<file path="src/rtl/gpio_pkg.sv">
// Shared constants and types for the GPIO controller slice.
package gpio_pkg;

    localparam int GPIO_WIDTH_DEF      = 8;
    localparam int DEBOUNCE_CYCLES_DEF = 16;

    typedef logic [GPIO_WIDTH_DEF-1:0] gpio_vec_t;

endpackage : gpio_pkg

</file>
<file path="src/rtl/gpio_debounce_bit.sv">
// One GPIO line: 2-FF synchroniser, debounce counter, and rise/fall pulses
// aligned with the first cycle the accepted level appears on stable_o.
module gpio_debounce_bit #(
    parameter int DEBOUNCE_CYCLES = 16,
    localparam int CNT_WIDTH = $clog2(DEBOUNCE_CYCLES + 1)
) (
    input  logic clk_i,
    input  logic rst_i,
    input  logic pad_i,
    output logic stable_o,
    output logic rise_o,
    output logic fall_o
);

    localparam logic [CNT_WIDTH-1:0] CNT_ZERO = CNT_WIDTH'(0);
    localparam logic [CNT_WIDTH-1:0] CNT_ONE  = CNT_WIDTH'(1);
    localparam logic [CNT_WIDTH-1:0] CNT_LAST = CNT_WIDTH'(DEBOUNCE_CYCLES - 1);

    logic                 sync1_r;
    logic                 sync2_r;
    logic [CNT_WIDTH-1:0] cnt_r;
    logic                 stable_r;
    logic                 rise_r;
    logic                 fall_r;

    // Synchronise the pad, count consecutive disagreeing samples, accept the
    // new level after DEBOUNCE_CYCLES of them and pulse the matching edge.
    always_ff @(posedge clk_i or posedge rst_i) begin
        if (rst_i) begin
            sync1_r  <= 1'b0;
            sync2_r  <= 1'b0;
            cnt_r    <= CNT_ZERO;
            stable_r <= 1'b0;
            rise_r   <= 1'b0;
            fall_r   <= 1'b0;
        end else begin
            sync1_r <= pad_i;
            sync2_r <= sync1_r;
            rise_r  <= 1'b0;
            fall_r  <= 1'b0;
            if (sync2_r == stable_r) begin
                cnt_r <= CNT_ZERO;
            end else if (cnt_r == CNT_LAST) begin
                // Saturation point: accept the level and restart from zero.
                stable_r <= sync2_r;
                cnt_r    <= CNT_ZERO;
                rise_r   <= sync2_r;
                fall_r   <= ~sync2_r;
            end else begin
                cnt_r <= cnt_r + CNT_ONE;
            end
        end
    end

    assign stable_o = stable_r;
    assign rise_o   = rise_r;
    assign fall_o   = fall_r;

endmodule : gpio_debounce_bit

</file>
<file path="src/rtl/gpio_input_conditioner.sv">
// Conditions raw GPIO pads for the controller: per-bit synchronise and
// debounce, edge pulses, sticky W1C pending flags and a level interrupt.
module gpio_input_conditioner
    import gpio_pkg::*;
#(
    parameter int GPIO_WIDTH      = GPIO_WIDTH_DEF,
    parameter int DEBOUNCE_CYCLES = DEBOUNCE_CYCLES_DEF
) (
    input  logic                  clk_i,
    input  logic                  rst_i,
    input  logic [GPIO_WIDTH-1:0] pad_i,
    output logic [GPIO_WIDTH-1:0] filt_data_o,
    output logic [GPIO_WIDTH-1:0] rise_o,
    output logic [GPIO_WIDTH-1:0] fall_o,
    input  logic [GPIO_WIDTH-1:0] rise_en_i,
    input  logic [GPIO_WIDTH-1:0] fall_en_i,
    input  logic [GPIO_WIDTH-1:0] pend_clr_i,
    output logic [GPIO_WIDTH-1:0] pend_o,
    output logic                  irq_o
);

    logic [GPIO_WIDTH-1:0] stable_s;
    logic [GPIO_WIDTH-1:0] rise_s;
    logic [GPIO_WIDTH-1:0] fall_s;
    logic [GPIO_WIDTH-1:0] set_s;
    logic [GPIO_WIDTH-1:0] pend_r;
    logic                  irq_r;

    for (genvar gi = 0; gi < GPIO_WIDTH; gi++) begin : g_bit
        gpio_debounce_bit #(
            .DEBOUNCE_CYCLES(DEBOUNCE_CYCLES)
        ) u_bit (
            .clk_i   (clk_i),
            .rst_i   (rst_i),
            .pad_i   (pad_i[gi]),
            .stable_o(stable_s[gi]),
            .rise_o  (rise_s[gi]),
            .fall_o  (fall_s[gi])
        );
    end

    // Enabled edge events that should raise a pending flag this cycle.
    always_comb begin
        set_s = {GPIO_WIDTH{1'b0}};
        set_s = (rise_s & rise_en_i) | (fall_s & fall_en_i);
    end

    // Sticky pending flags; a new event wins over a same-cycle clear.
    always_ff @(posedge clk_i or posedge rst_i) begin
        if (rst_i) begin
            pend_r <= {GPIO_WIDTH{1'b0}};
        end else begin
            pend_r <= set_s | (pend_r & ~pend_clr_i);
        end
    end

    // Level interrupt follows the pending flags one cycle later.
    always_ff @(posedge clk_i or posedge rst_i) begin
        if (rst_i) begin
            irq_r <= 1'b0;
        end else begin
            irq_r <= |pend_r;
        end
    end

    assign filt_data_o = stable_s;
    assign rise_o      = rise_s;
    assign fall_o      = fall_s;
    assign pend_o      = pend_r;
    assign irq_o       = irq_r;

endmodule : gpio_input_conditioner

</file>
<file path="config.mk">
export PLATFORM = ihp-sg13g2
export DESIGN_NAME = gpio_input_conditioner
export DESIGN_NICKNAME = d
export VERILOG_FILES = /design/src/rtl/gpio_pkg.sv /design/src/rtl/gpio_debounce_bit.sv /design/src/rtl/gpio_input_conditioner.sv
export SDC_FILE = /design/constraint.sdc
export NUM_CORES = 1
export LEC_CHECK = 0
export ABC_AREA = 1
export BUFFER_PORTS_ARGS = -buffer_cell sg13g2_buf_2
export CORE_ASPECT_RATIO = 0.9
export CORE_MARGIN = 22
export CORE_UTILIZATION = 59
export CTS_CLUSTER_SIZE = 4
export DETAILED_ROUTE_END_ITERATION = 7
export MAX_ROUTING_LAYER = Metal4
export PLACE_DENSITY = 0.83
export SETUP_SLACK_MARGIN = 0.2
export SLEW_MARGIN = 0
export SYNTH_ARGS = -nofsm -noshare
export SYNTH_HDL_FRONTEND = slang
export SYNTH_SLANG_ARGS = --single-unit
</file>
<file path="constraint.sdc">
create_clock -name clk_i -period 5.6 [get_ports clk_i]
set_input_delay 0.56 -clock clk_i [delete_from_list [all_inputs] [get_ports clk_i]]
set_output_delay 0.56 -clock clk_i [all_outputs]
set_load 0.01 [all_outputs]
</file>
==> results of run 1 <==
## layout make-up
cell class                      count  area, um2
Clock buffer                       17        392
Clock inverter                      7       38.1
Fill cell                         505       3430
Inverter                           49        267
Multi-Input combinational cell    187       1630
Sequential cell                    89       4360
Timing Repair Buffer               79        693
## through the flow
stage	cells	worst slack (ns)
after global placement	404	4.05
final	428	4.34
after floorplan	349	3.29
after CTS	428	4.32
after detailed placement	404	3.99
after global routing	428	4.26
## logic make-up (layout without fill, tap and decap cells)
group / Yosys count / after routing / share of synthesized area (%)
xor gates and xnor gates: 8 / 8 / 1.81
buffers and inverters: 73 / 152 / 6.86
DFF: 89 / 89 / 67.8
and+or+nand+nor: 179 / 179 / 23.5
## Yosys cell counts
| master | n | area share (%) |
|---|---|---|
| sg13g2_dfrbpq_1 | 89 | 68 |
| sg13g2_inv_1 | 49 | 4.2 |
| sg13g2_nor2_1 | 48 | 5.4 |
| sg13g2_nor3_1 | 40 | 5.6 |
| sg13g2_nand2_1 | 33 | 3.7 |
| sg13g2_buf_1 | 24 | 2.7 |
| sg13g2_nand3_1 | 24 | 3.4 |
| sg13g2_nand2_2 | 8 | 1.4 |
| sg13g2_nand2b_1 | 8 | 1.1 |
| sg13g2_nor2_2 | 8 | 1.4 |
| sg13g2_or2_1 | 8 | 1.1 |
| sg13g2_xnor2_1 | 8 | 1.8 |
| sg13g2_nor4_1 | 2 | 0.34 |
## metal layers
layer   GRT usage, %  vias up  wire length (um)
Metal3          9.99       32              4290
Metal5             -        -                 0
Metal2          16.2     1004              5190
Metal4             0        0               136
Metal1             -     1295                 -
## flip-flops by register name (all words and copies together), names as in the netlist
register and flops:
g_bit.u_bit.cnt_r 40, pend_o 8, irq_o 1, g_bit.u_bit.sync1_r 8, g_bit.u_bit.rise_o 8, g_bit.u_bit.stable_o 8
g_bit.u_bit.fall_o 8, g_bit.u_bit.sync2_r 8
## how the worst min path moves through the flow
stage / from / endpoint / slack, ns / depth (start not counted)
3_3_place_gp: g_bit[2].u_bit.sync1_r / g_bit[2].u_bit.sync2_r / 0.18 / 0
4_1_cts: g_bit[1].u_bit.sync1_r / g_bit[1].u_bit.sync2_r / 0.19 / 0
3_5_place_dp: g_bit[6].u_bit.sync1_r / g_bit[6].u_bit.sync2_r / 0.18 / 0
6_report: g_bit[6].u_bit.sync1_r / g_bit[6].u_bit.sync2_r / 0.19 / 0
5_1_grt: g_bit[0].u_bit.sync1_r / g_bit[0].u_bit.sync2_r / 0.18 / 0
2_1_floorplan: g_bit[0].u_bit.sync1_r / g_bit[0].u_bit.sync2_r / 0.18 / 0
## power by group
part           internal, mW  total, mW  switching (mW)
Combinational        0.0145     0.0336          0.0191
Clock                 0.219      0.370           0.150
Sequential            0.874      0.881         0.00758
Total                  1.11       1.28           0.177
==> results.md, run 1 <==
| Group | Parameter | Value |
|:---|:---|:---|
| global routing | Total congestion overflow after global routing | 0 |
| power and ir drop | Overall power | 1.28 mW |
| floorplanning | I/O Pins | 67 |
| final layout | Most common library cell in the layout ignoring fill and taps | sg13g2_dfrbpq_1 |
| critical path | Number of cell instances on the worst register-to-register path | 4 |
| critical path | Max stage delay cell, worst path | sg13g2_dfrbpq_1 |
| sta | Final Hold Vio Count | 0 |
| flow run | Maximum capacitance violations | 0 |
| sta | Layout Skew | 0.00491 ns |
| cts | Number of H-tree branching levels | 4 |
| critical path | Required time at the worst-slack endpoint | 5.04 ns |
| cts | Post-CTS Setup Bufs | 0 |
| final layout | Number of diodes added for antenna fixing | 0 |
| sta | Setup repair after global routing missed its margin | false |
| critical path | Worst path cell trace | buf_2 |
| place | Final estimated routing congestion in global placement | 0.724 |
| critical path | Depth of the critical timing path with buffers and inverters included | 1 |
| sta | Maximum operating frequency | 794 MHz |
| sta | TNS Setup | 0 ns |
| detailed routing | Starting DRT DRC Count | 120 |
| floorplanning | X dimension of the die | 154 um |
| critical path | Critical path type | reg -> out |
| floorplanning | Core box area | 10800 um2 |
| critical path | Largest stage delay on the critical path | 0.24 ns |
| place | Post-Place Cell Area | 6950 um2 |
| global routing | Number of antenna violations at the first check in global routing | 0 |
| sta | Post-route minimum period | 1.26 ns |
| critical path | Destination of the critical timing path | filt_data_o[4] |
| cts | Cts repair resizes | 0 |
| critical path | Startpoint of the worst-slack reg-to-reg timing path | g_bit[4].u_bit.cnt_r[0] |
| cts | CTS Hold Bufs | 0 |
| critical path | Worst-case register-to-register setup slack | 4.79 ns |
| logic synthesis | Average instance area after synthesis | 18.4 um2 |
| logic synthesis | Netlist area before placement | 6430 um2 |
| global routing | First-pass GRT wire length | 15100 um |
| critical path | Worst Path Max Fanout | 5 |
| final layout | Final net count | 457 |
| critical path | Worst Setup Start Kind | flip-flop |
| global routing | Tot GR Track Use | 8.88% |
| detailed routing | DR DRC count | 0 |
| cts | Clock tree from TritonCTS | done |
| power and ir drop | Total power density per cell area | 174 nW/um2 |
| detailed routing | DR vias | 2331 |
| detailed routing | Average detailed-routed wire length per instance | 22.5 um |
| final layout | Share of cells above drive strength 1 | 23.1% |
| critical path | CP Capture Type | primary output |
| final layout | Top library cells by usage in the layout, fill and taps aside | sg13g2_dfrbpq_1 (89), sg13g2_buf_2 (66), sg13g2_inv_1 (56) |
| floorplanning | Area of the die | 22000 um2 |
| critical path | Worst endpoint data arrival time | 0.70 ns |
| floorplanning | N_taps | 0 |
| sta | Relative slew slack | 91.2% |
| place | DP HPWL | 7630 um |
| place | Number of input and output port buffers inserted | 66 |
| floorplanning | Row cnt | 26 |
| outcome | Violated checks | max-fanout violations |
| detailed routing | Total iterations of the first detailed-routing run | 4 |
| global routing | Largest net degree at the start of global routing | 17 |
| logic synthesis | Synthesized net count | 383 |
| final layout | Syn-to-layout area delta | 14.8% |
| power and ir drop | Worst IR Drop VDD | 1.55 mV |
| logic synthesis | Yosys synthesis warning count | 1 |
| cts | Insertion delay of the later-clocked pin in the worst-skew pair | 0.34 ns |
| sta | Actual transition at the worst max-transition pin | 0.221 ns |
| cts | Clk root buf | sg13g2_buf_4 |
| detailed routing | Final ANT Viol Nets | 0 |
| detailed routing | Vias per std cell | 5.45 |
| floorplanning | Die height | 143 um |
| logic synthesis | Number of different library cells in the post-synthesis netlist | 13 |
| sta | Share of the clock period used by the worst path after layout | 22.5% |
| final layout | Area of all placed cells without fillers | 7380 um2 |
| sta | Total count of max-transition violations in the final report | 0 |
| critical path | Dominant delay contributor by cell family on the critical path | flip-flops |
| critical path | Number of buffers and inverters on the critical path | 1 |
| cts | Sinks on Clock Net | 89 |
| critical path | Origin of the worst setup path | g_bit[4].u_bit.stable_o |
| cts | Post-CTS clock slew at the launch and capture registers of the worst setup and hold paths | 0.03 ns |
| detailed routing | Final routed wirelength across all metal layers | 9620 um |
| logic synthesis | Fraction of the yosys area taken by sequential cells | 67.8% |
| logic synthesis | Flip-flop and latch count after synthesis | 89 |
| cts | Number of buffers added by the clock tree synthesis step | 17 |
| critical path | R2R Path End | g_bit[4].u_bit.rise_o |
| sta | Max-fanout violation count | 1 |
| power and ir drop | Leakage power of the design | 259 nW |
| outcome | Run status | finished, violations left |
| hold path | Worst Hold Class | reg -> reg |
| floorplanning | Initial cell density of the core | 59.5% |
| global routing | Via count of the first global-routing pass | 2431 |
| final layout | Fraction of the core area covered by cells at the end of the flow | 68.3% |
| logic synthesis | Mapped Cells | 349 |
| sta | Hold Slack | 0.193 ns |
| cts | Maximum number of buffers from clock root to sink | 2 |
| sta | Number of failing setup endpoints in the final timing report | 0 |
(Power assumes the default switching activity.)
==> inputs of run 2 (changes only) <==
--- a/config.mk
+++ b/config.mk
@@ -9,11 +9,11 @@
 export BUFFER_PORTS_ARGS = -buffer_cell sg13g2_buf_2
 export CORE_ASPECT_RATIO = 0.9
 export CORE_MARGIN = 22
-export CORE_UTILIZATION = 59
+export CORE_UTILIZATION = 49
 export CTS_CLUSTER_SIZE = 4
 export DETAILED_ROUTE_END_ITERATION = 7
 export MAX_ROUTING_LAYER = Metal4
-export PLACE_DENSITY = 0.83
+export PLACE_DENSITY = 0.73
 export SETUP_SLACK_MARGIN = 0.2
 export SLEW_MARGIN = 0
 export SYNTH_ARGS = -nofsm -noshare
==> constraint.sdc (replaced) <==
create_clock -name clk_i -period 1 [get_ports clk_i]
set_input_delay 0.1 -clock clk_i [delete_from_list [all_inputs] [get_ports clk_i]]
set_output_delay 0.1 -clock clk_i [all_outputs]
set_load 0.01 [all_outputs]
==> run 2 against run 1 <==
  * Non-clock buffer count grew 40
  * Routed wire length increased by 7.6%
  * Sequential share of layout area decreased by 4.5 points
  * The run still ends with max-fanout violations unresolved
  * Largest power group unchanged
  * Register-to-register slack worse by 4.5 ns
==> results.md, run 2 (synthesis results as in run 1) <==
| Group | Parameter | Value | vs previous |
|:---|:---|:---|:---|
| outcome | Run status | finished, violations left | unchanged |
| outcome | Violated checks | max-fanout violations | unchanged |
| critical path | Origin of the worst setup path | g_bit[4].u_bit.cnt_r[0] | was g_bit[4].u_bit.stable_o |
| floorplanning | I/O Pins | 67 | unchanged |
| detailed routing | Final ANT Viol Nets | 0 | unchanged |
| final layout | Non-Filler Instances | 468 | was 428 |
| floorplanning | N_taps | 0 | unchanged |
| detailed routing | Top Metal Used | Metal4 | unchanged |
| place | Post-Place Cell Area | 7010 um2 | was 6950 um2 |
| cts | Insertion delay of the later-clocked pin in the worst-skew pair | 0.34 ns | about the same |
| critical path | R2R Path End | g_bit[4].u_bit.rise_o | unchanged |
| sta | Total count of max-transition violations in the final report | 0 | unchanged |
| sta | TNS Setup | 0 ns | unchanged |
| cts | Sinks on Clock Net | 89 | unchanged |
| cts | Maximum number of buffers from clock root to sink | 2 | unchanged |
| critical path | Worst endpoint data arrival time | 0.94 ns | was 0.70 ns |
| power and ir drop | Switching power as a share of total power | 13.9% | was 13.8% |
| global routing | Total congestion overflow after global routing | 0 | unchanged |
| detailed routing | Final routed wirelength across all metal layers | 10300 um | was 9620 um |
| sta | Actual transition at the worst max-transition pin | 0.235 ns | was 0.221 ns |
| place | Count of placed standard cells including taps | 408 | was 404 |
| cts | Number of buffers added by the clock tree synthesis step | 17 | unchanged |
| sta | Share of the clock period used by the worst path after layout | 75.2% |  |
| floorplanning | Row cnt | 28 | was 26 |
| floorplanning | Area of the die | 25100 um2 | was 22000 um2 |
| power and ir drop | Relative contribution of the clock network to total power | 28.5% | was 28.8% |
| critical path | Required time at the worst-slack endpoint | 1.19 ns | was 5.04 ns |
| cts | Clock tree from TritonCTS | done | unchanged |
| critical path | CP Capture Type | flip-flop | was primary output |
| global routing | Tot GR Track Use | 7.99% | was 8.88% |
| detailed routing | Total length of routed Metal4 wires | 33 um | was 136 um |
| critical path | Critical path type | reg -> reg | was reg -> out |
| final layout | Most common library cell in the layout ignoring fill and taps | sg13g2_dfrbpq_1 | unchanged |
| final layout | Max FFs per register | 40 | unchanged |
| global routing | First-pass GRT wire length | 16200 um | was 15100 um |
| sta | Setup repair after global routing missed its margin | true | was false |
| place | Setup slack at placement | 0.237 ns | was 3.99 ns |
| sta | Minimum setup slack in the final design | 0.248 ns | was 4.34 ns |
| place | Number of input and output port buffers inserted | 66 | unchanged |
| sta | Final Hold Vio Count | 0 | unchanged |
| detailed routing | Vias per std cell | 5.21 | was 5.45 |
| floorplanning | Die height | 153 um | was 143 um |
| cts | Clk root buf | sg13g2_buf_4 | unchanged |
| sta | Post-route minimum period | 0.752 ns |  |
| power and ir drop | Sw Pwr | 1.01 mW | was 0.177 mW |
| sta | Max-fanout violation count | 1 | unchanged |
| place | Final estimated routing congestion in global placement | 0.692 | was 0.724 |
| cts | Number of H-tree branching levels | 4 | unchanged |
| power and ir drop | Combinational cell fraction of total power | 3.8% | was 2.6% |
| final layout | Register bank with the most flops | g_bit.u_bit.cnt_r | unchanged |
| final layout | Final net count | 497 | was 457 |
| floorplanning | Core box area | 12800 um2 | was 10800 um2 |
| detailed routing | Average detailed-routed wire length per instance | 22.1 um | was 22.5 um |
| critical path | Number of cell instances on the worst register-to-register path | 4 | unchanged |
| sta | Layout Skew | 0.00567 ns | was 0.00491 ns |
| detailed routing | DR vias | 2438 | was 2331 |
| final layout | Top library cells by usage in the layout, fill and taps aside | sg13g2_dfrbpq_1 (76), sg13g2_buf_2 (71), sg13g2_inv_1 (55) | was sg13g2_dfrbpq_1 (89), sg13g2_buf_2 (66), sg13g2_inv_1 (56) |
| critical path | Destination of the critical timing path | g_bit[4].u_bit.rise_o | was filt_data_o[4] |
| floorplanning | X dimension of the die | 165 um | was 154 um |
| final layout | Share of cells above drive strength 1 | 26.1% | was 23.1% |
| critical path | Startpoint of the worst-slack reg-to-reg timing path | g_bit[4].u_bit.cnt_r[0] | unchanged |
| global routing | Largest net degree at the start of global routing | 17 | unchanged |
| sta | Number of failing setup endpoints in the final timing report | 0 | unchanged |
| detailed routing | Total iterations of the first detailed-routing run | 4 | unchanged |
| power and ir drop | Total power density per cell area | 908 nW/um2 | was 174 nW/um2 |
| power and ir drop | Worst IR Drop VDD | 18.6 mV | was 1.55 mV |
| sta | Maximum operating frequency | 1330 MHz |  |
| global routing | Via count of the first global-routing pass | 2586 | was 2431 |
| power and ir drop | Internal power | 6.28 mW | was 1.11 mW |
| critical path | Worst-case register-to-register setup slack | 0.25 ns | was 4.79 ns |
| final layout | Number of diodes added for antenna fixing | 0 | unchanged |
| detailed routing | DR DRC count | 0 | unchanged |
| detailed routing | Metal2 routed wirelength after detailed routing | 5790 um | was 5190 um |
| hold path | Worst Hold Class | in -> async | was reg -> reg |
| detailed routing | Starting DRT DRC Count | 107 | was 120 |
| cts | Post-CTS clock slew at the launch and capture registers of the worst setup and hold paths | 0.03 ns | about the same |
| power and ir drop | Sequential share of power | 67.7% | was 68.6% |
| floorplanning | Initial cell density of the core | 50.4% | was 59.5% |
| global routing | Number of antenna violations at the first check in global routing | 0 | unchanged |
| final layout | Area of all placed cells without fillers | 8030 um2 | was 7380 um2 |
| flow run | Maximum capacitance violations | 0 | unchanged |
| detailed routing | Sum of Metal3 wire segment lengths after detailed routing | 4520 um | was 4290 um |
| final layout | Syn-to-layout area delta | 25.0% | was 14.8% |
| critical path | Worst Path Max Fanout | 3 | was 5 |
| power and ir drop | Leakage power of the design | 355 nW | was 259 nW |
| place | DP HPWL | 7330 um | was 7630 um |
| sta | Relative slew slack | 90.6% | was 91.2% |
| critical path | Worst Setup Start Kind | flip-flop | unchanged |
[run 2: cell count changes in the layout (fill, tap and decap cells not counted), sizes merged]
| cell | before | now |
|---|---|---|
| dlygate4sd3 | 0 | 32 |
| buf | 96 | 104 |
[run 2: final cells by class]
| cell class | instances | area [um2] |
|---|---|---|
| Sequential cell | 89 | 4380 |
| Multi-Input combinational cell | 187 | 1630 |
| Fill cell | 600 | 4720 |
| Timing Repair Buffer | 119 | 1310 |
| Inverter | 49 | 272 |
| Clock inverter | 7 | 38.1 |
| Clock buffer | 17 | 392 |
[run 2: how the worst min path moves through the flow]
stage,endpoint,cells past startpoint
finish,pend_o[4],3
global route,g_bit[3].u_bit.stable_o,3
CTS,pend_o[4],3
detailed placement,g_bit[6].u_bit.sync2_r,0
global placement,g_bit[6].u_bit.sync2_r,0
floorplan,g_bit[0].u_bit.sync1_r,0
[run 2: layer usage]
layer	up-vias	GRT usage (%)
Metal4	0	0
Metal2	1047	14.6
Metal5	-	-
Metal3	10	9.06
Metal1	1381	-
[run 2: what timing repair did]
action | CTS | global route
hold buffers | 32 | 0
gates resized for setup | 1 | 13
setup endpoints to repair | 1 | 18
hold endpoints to repair | 16 | 0
setup buffers | 0 | 4
gates cloned | 0 | 0
pin swaps | 0 | 2
[run 2: stage by stage]
step                      utilization [%]  hold WS (ns)  power, mW
final                                63.0        0.0621       7.30
after floorplan                         -         0.132       5.08
after global routing                 63.0        0.0388       7.50
after global placement               55.0         0.185       5.18
after detailed placement             55.0         0.187       5.18
after CTS                            62.5        0.0581       7.34
[run 2: power groups by stage]
stage	registers, mW	clock network (mW)	logic, mW
after floorplan	4.97	0	0.112
after global placement	4.98	0	0.195
after detailed placement	4.98	0	0.201
after CTS	4.93	2.13	0.277
after global routing	4.94	2.25	0.304
final	4.94	2.08	0.278
[run 2: critical path, cell delays in order (launching register included)]
cell	delay [ns]
sg13g2_dfrbpq_1	0.20
sg13g2_nand2_2	0.08
sg13g2_nor2_2	0.08
sg13g2_nand3_1	0.12
sg13g2_nor3_1	0.13
==> inputs of run 3 (changes only) <==
--- a/config.mk
+++ b/config.mk
@@ -5,15 +5,15 @@
 export SDC_FILE = /design/constraint.sdc
 export NUM_CORES = 1
 export LEC_CHECK = 0
-export ABC_AREA = 1
+export ABC_AREA = 0
 export BUFFER_PORTS_ARGS = -buffer_cell sg13g2_buf_2
 export CORE_ASPECT_RATIO = 0.9
 export CORE_MARGIN = 22
-export CORE_UTILIZATION = 49
+export CORE_UTILIZATION = 54
 export CTS_CLUSTER_SIZE = 4
 export DETAILED_ROUTE_END_ITERATION = 7
 export MAX_ROUTING_LAYER = Metal4
-export PLACE_DENSITY = 0.73
+export PLACE_DENSITY = 0.77
 export SETUP_SLACK_MARGIN = 0.2
 export SLEW_MARGIN = 0
 export SYNTH_ARGS = -nofsm -noshare
==> constraint.sdc (replaced) <==
create_clock -name clk_i -period 0.8 [get_ports clk_i]
set_input_delay 0.08 -clock clk_i [delete_from_list [all_inputs] [get_ports clk_i]]
set_output_delay 0.08 -clock clk_i [all_outputs]
set_load 0.01 [all_outputs]
==> run 3 against run 2 <==
  * The run ends with max-fanout violations, negative setup slack unresolved
  * Core utilization grew 25 points
  * Maximum frequency decreased by 7.2%
  * Sequential share of layout area down 9.1 points
  * Sequential cell count is the same
  * Combinational power increased by 150%
  * Critical path depth fell by 1
  * Sequential power is 26% higher
  * Critical endpoint is now g_bit[7].u_bit.stable_o
==> results.md, run 3 <==
| Group | Parameter | Value | vs previous |
|:---|:---|:---|:---|
| outcome | Run status | finished, violations left | unchanged |
| logic synthesis | Primary FF master, synth | sg13g2_dfrbpq_1 | unchanged |
| sta | Share of the clock period used by the worst path after layout | 101% | was 75.2% |
| sta | Max-fanout violation count | 1 | unchanged |
| final layout | Most common library cell in the layout ignoring fill and taps | sg13g2_buf_2 | was sg13g2_dfrbpq_1 |
| cts | Insertion delay of the later-clocked pin in the worst-skew pair | 0.34 ns | about the same |
| sta | Final Hold Vio Count | 0 | unchanged |
| sta | Layout Skew | 0.00932 ns | was 0.00567 ns |
| global routing | First-pass GRT wire length | 19100 um | was 16200 um |
| logic synthesis | Commonest cells in the synthesized netlist | sg13g2_dfrbpq_1 (89), sg13g2_nor2_1 (33), sg13g2_buf_1 (24) | was sg13g2_dfrbpq_1 (89), sg13g2_inv_1 (49), sg13g2_nor2_1 (48) |
| detailed routing | Vias per std cell | 5.80 | was 5.21 |
| detailed routing | DR DRC count | 0 | unchanged |
| logic synthesis | Flip-flop and latch count after synthesis | 89 | unchanged |
| global routing | Number of antenna violations at the first check in global routing | 0 | unchanged |
| detailed routing | Average detailed-routed wire length per instance | 30.6 um | was 22.1 um |
| detailed routing | Starting DRT DRC Count | 235 | was 107 |
| floorplanning | Row cnt | 26 | was 28 |
| critical path | Required time at the worst-slack endpoint | 1.02 ns | was 1.19 ns |
| sta | Number of failing setup endpoints in the final timing report | 5 | was 0 |
| place | Post-Place Cell Area | 7000 um2 | was 7010 um2 |
| sta | Total count of max-transition violations in the final report | 0 | unchanged |
| floorplanning | Initial cell density of the core | 56.5% | was 50.4% |
| place | Final estimated routing congestion in global placement | 0.665 | was 0.692 |
| detailed routing | DR vias | 2991 | was 2438 |
| logic synthesis | Netlist area before placement | 6290 um2 | was 6430 um2 |
| cts | Sinks on Clock Net | 89 | unchanged |
| final layout | Number of diodes added for antenna fixing | 0 | unchanged |
| logic synthesis | Yosys synthesis warning count | 1 | unchanged |
| logic synthesis | Cells taking the most area after synthesis | sg13g2_dfrbpq_1 (69%), sg13g2_nor2_1 (3.8%), sg13g2_xnor2_1 (3.7%) | was sg13g2_dfrbpq_1 (68%), sg13g2_nor3_1 (5.6%), sg13g2_nor2_1 (5.4%) |
| floorplanning | Die height | 146 um | was 153 um |
| power and ir drop | Leakage power of the design | 204 nW | was 355 nW |
| cts | Post-CTS clock slew at the launch and capture registers of the worst setup and hold paths | 0.04 ns | was 0.03 ns |
| final layout | Area of all placed cells without fillers | 9810 um2 | was 8030 um2 |
| floorplanning | Core box area | 11100 um2 | was 12800 um2 |
| outcome | Violated checks | max-fanout violations, negative setup slack | was max-fanout violations |
| final layout | Fraction of the core area covered by cells at the end of the flow | 88.1% | was 63.0% |
| cts | Clk root buf | sg13g2_buf_4 | unchanged |
| final layout | Register bank with the most flops | g_bit.u_bit.cnt_r | unchanged |
| final layout | Non-Filler Instances | 516 | was 468 |
| critical path | Worst Path Max Fanout | 3 | unchanged |
| final layout | Top library cells by usage in the layout, fill and taps aside | sg13g2_buf_2 (85), sg13g2_buf_1 (69), sg13g2_buf_8 (57) | was sg13g2_dfrbpq_1 (76), sg13g2_buf_2 (71), sg13g2_inv_1 (55) |
| global routing | Tot GR Track Use | 10.5% | was 7.99% |
| cts | Clock tree from TritonCTS | done | unchanged |
| floorplanning | N_taps | 0 | unchanged |
| logic synthesis | Average instance area after synthesis | 22.1 um2 | was 18.4 um2 |
| sta | Hold Slack | 0.0475 ns | was 0.0621 ns |
| logic synthesis | Mapped Cells | 285 | was 349 |
| final layout | Syn-to-layout area delta | 55.9% | was 25.0% |
| global routing | Via count of the first global-routing pass | 2727 | was 2586 |
| place | DP HPWL | 7380 um | was 7330 um |
| global routing | Largest net degree at the start of global routing | 17 | unchanged |
| critical path | Number of cell instances on the worst register-to-register path | 3 | was 4 |
| floorplanning | Area of the die | 23100 um2 | was 25100 um2 |
| logic synthesis | Number of different library cells in the post-synthesis netlist | 17 | was 13 |
| place | Count of placed standard cells including taps | 349 | was 408 |
| cts | Number of H-tree branching levels | 4 | unchanged |
| floorplanning | I/O Pins | 67 | unchanged |
| critical path | CP Capture Type | flip-flop | unchanged |
| logic synthesis | Synthesized net count | 319 | was 383 |
| logic synthesis | Most repeated cell in the gate-level netlist after synthesis | sg13g2_dfrbpq_1 | unchanged |
| logic synthesis | Top cell type's share of synthesized area | 69.3% | was 67.8% |
| global routing | Total congestion overflow after global routing | 0 | unchanged |
| power and ir drop | Total power density per cell area | 996 nW/um2 | was 908 nW/um2 |
| sta | Maximum operating frequency | 1230 MHz | was 1330 MHz |
| cts | Maximum number of buffers from clock root to sink | 2 | unchanged |
| final layout | Final net count | 537 | was 497 |
| detailed routing | Final routed wirelength across all metal layers | 15800 um | was 10300 um |
| final layout | Max FFs per register | 40 | unchanged |
| detailed routing | Final ANT Viol Nets | 0 | unchanged |
| logic synthesis | Fraction of the yosys area taken by sequential cells | 69.3% | was 67.8% |
| cts | Number of buffers added by the clock tree synthesis step | 17 | unchanged |
| sta | Post-route minimum period | 0.810 ns | was 0.752 ns |
| critical path | Worst endpoint data arrival time | 1.03 ns | was 0.94 ns |
| sta | Relative slew slack | 92.3% | was 90.6% |
| place | Number of input and output port buffers inserted | 66 | unchanged |
| sta | Actual transition at the worst max-transition pin | 0.194 ns | was 0.235 ns |
| critical path | Worst Setup Start Kind | flip-flop | unchanged |
| logic synthesis | Cell type with the largest total area after synthesis | sg13g2_dfrbpq_1 | unchanged |
| detailed routing | Total iterations of the first detailed-routing run | 4 | unchanged |
| floorplanning | X dimension of the die | 158 um | was 165 um |
| sta | Minimum setup slack in the final design | -0.0104 ns | was 0.248 ns |
| hold path | Worst Hold Class | in -> async | unchanged |
| flow run | Maximum capacitance violations | 0 | unchanged |
| sta | Setup repair after global routing missed its margin | true | unchanged |
| final layout | Share of cells above drive strength 1 | 49.2% | was 26.1% |
| power and ir drop | Worst IR Drop VDD | 9.86 mV | was 18.6 mV |
| critical path | Critical path type | reg -> reg | unchanged |
==> run 3: changes by cell type after synthesis, sizes merged, moves of 15 or more <==
| cell | before | now |
|---|---|---|
| nor2 | 56 | 41 |
| inv | 49 | 17 |
| xor2 | 0 | 16 |
| nor3 | 40 | 0 |
| nand3 | 24 | 8 |
| nand2 | 41 | 10 |
==> run 3: what timing repair did <==
action                                  in CTS  in global routing
hold endpoints to repair                    17                  0
setup buffers                               66                 36
endpoints found under the setup margin      95                102
hold buffers                                33                  0
pin swaps                                   34                 53
gates cloned                                 0                  0
gates resized for setup                     71                 85
==> run 3: layout make-up <==
cell class,instances,area [um2]
flip-flops and latches,89,4460
clock inverters,7,38.1
fillers,274,1330
repair buffers,223,2860
inverters,17,114
clock buffers,25,450
multi-input cells,155,1890
==> run 3: path summary, 6_finish.rpt <==
| path | endpoint | slack, ns | start |
|---|---|---|---|
| worst max register to register | g_bit[7].u_bit.stable_o | -0.01 | g_bit[7].u_bit.cnt_r[3] |
| worst min register to register | g_bit[0].u_bit.sync2_r | 0.19 | g_bit[0].u_bit.sync1_r |
| max in group asynchronous | g_bit[4].u_bit.sync1_r | 0.42 | rst_i |
| min in group clk_i | g_bit[0].u_bit.sync2_r | 0.19 | g_bit[0].u_bit.sync1_r |
| worst max-delay path | g_bit[7].u_bit.stable_o | -0.01 | g_bit[7].u_bit.cnt_r[3] |
| worst min-delay path | g_bit[0].u_bit.stable_o | 0.05 | rst_i |
==> run 3: cells by family (layout without fill, tap and decap cells) <==
group                  count (synthesis)  in the layout  synth area share, %
flip-flops                            89             89                 69.3
buffers and inverters                 41            272                 4.24
AO/OA/AOI/OAI                         16             16                 2.53
multiplexers                           8              8                 2.31
AND/OR/NAND/NOR                       99             99                 14.2
XOR/XNOR                              32             32                 7.38
==> run 3: critical path: stages, from the launching register on <==
cell	delay, ns
sg13g2_dfrbpq_2	0.20
sg13g2_nand4_1	0.18
sg13g2_nor2_2	0.12
sg13g2_mux2_1	0.19
==> run 3: metrics by stage <==
stage                     worst slack, ns  setup TNS, ns  total power, mW
after floorplan                    0.0664              0             6.42
after global placement             0.0514              0             6.55
final                             -0.0104        -0.0228             9.77
after global routing              -0.0597         -0.275             10.0
after CTS                          0.0509              0             9.53
after detailed placement           0.0149              0             6.57
==> run 3: routing by layer <==
layer   wire [um]  track usage, %  up-vias  share of wire (%)
Metal5          0               -        -                  0
Metal2       8560            20.1     1385                 54
Metal1          -               -     1458                  -
Metal3       5900            11.0      148                 37
Metal4       1360           0.295        0                8.6
==> run 3: report_power, final <==
part           total [mW]  switching, mW  internal, mW
sequential           6.24         0.0657          6.18
clock                2.84           1.19          1.65
combinational       0.691          0.274         0.417
total                9.77           1.53          8.24
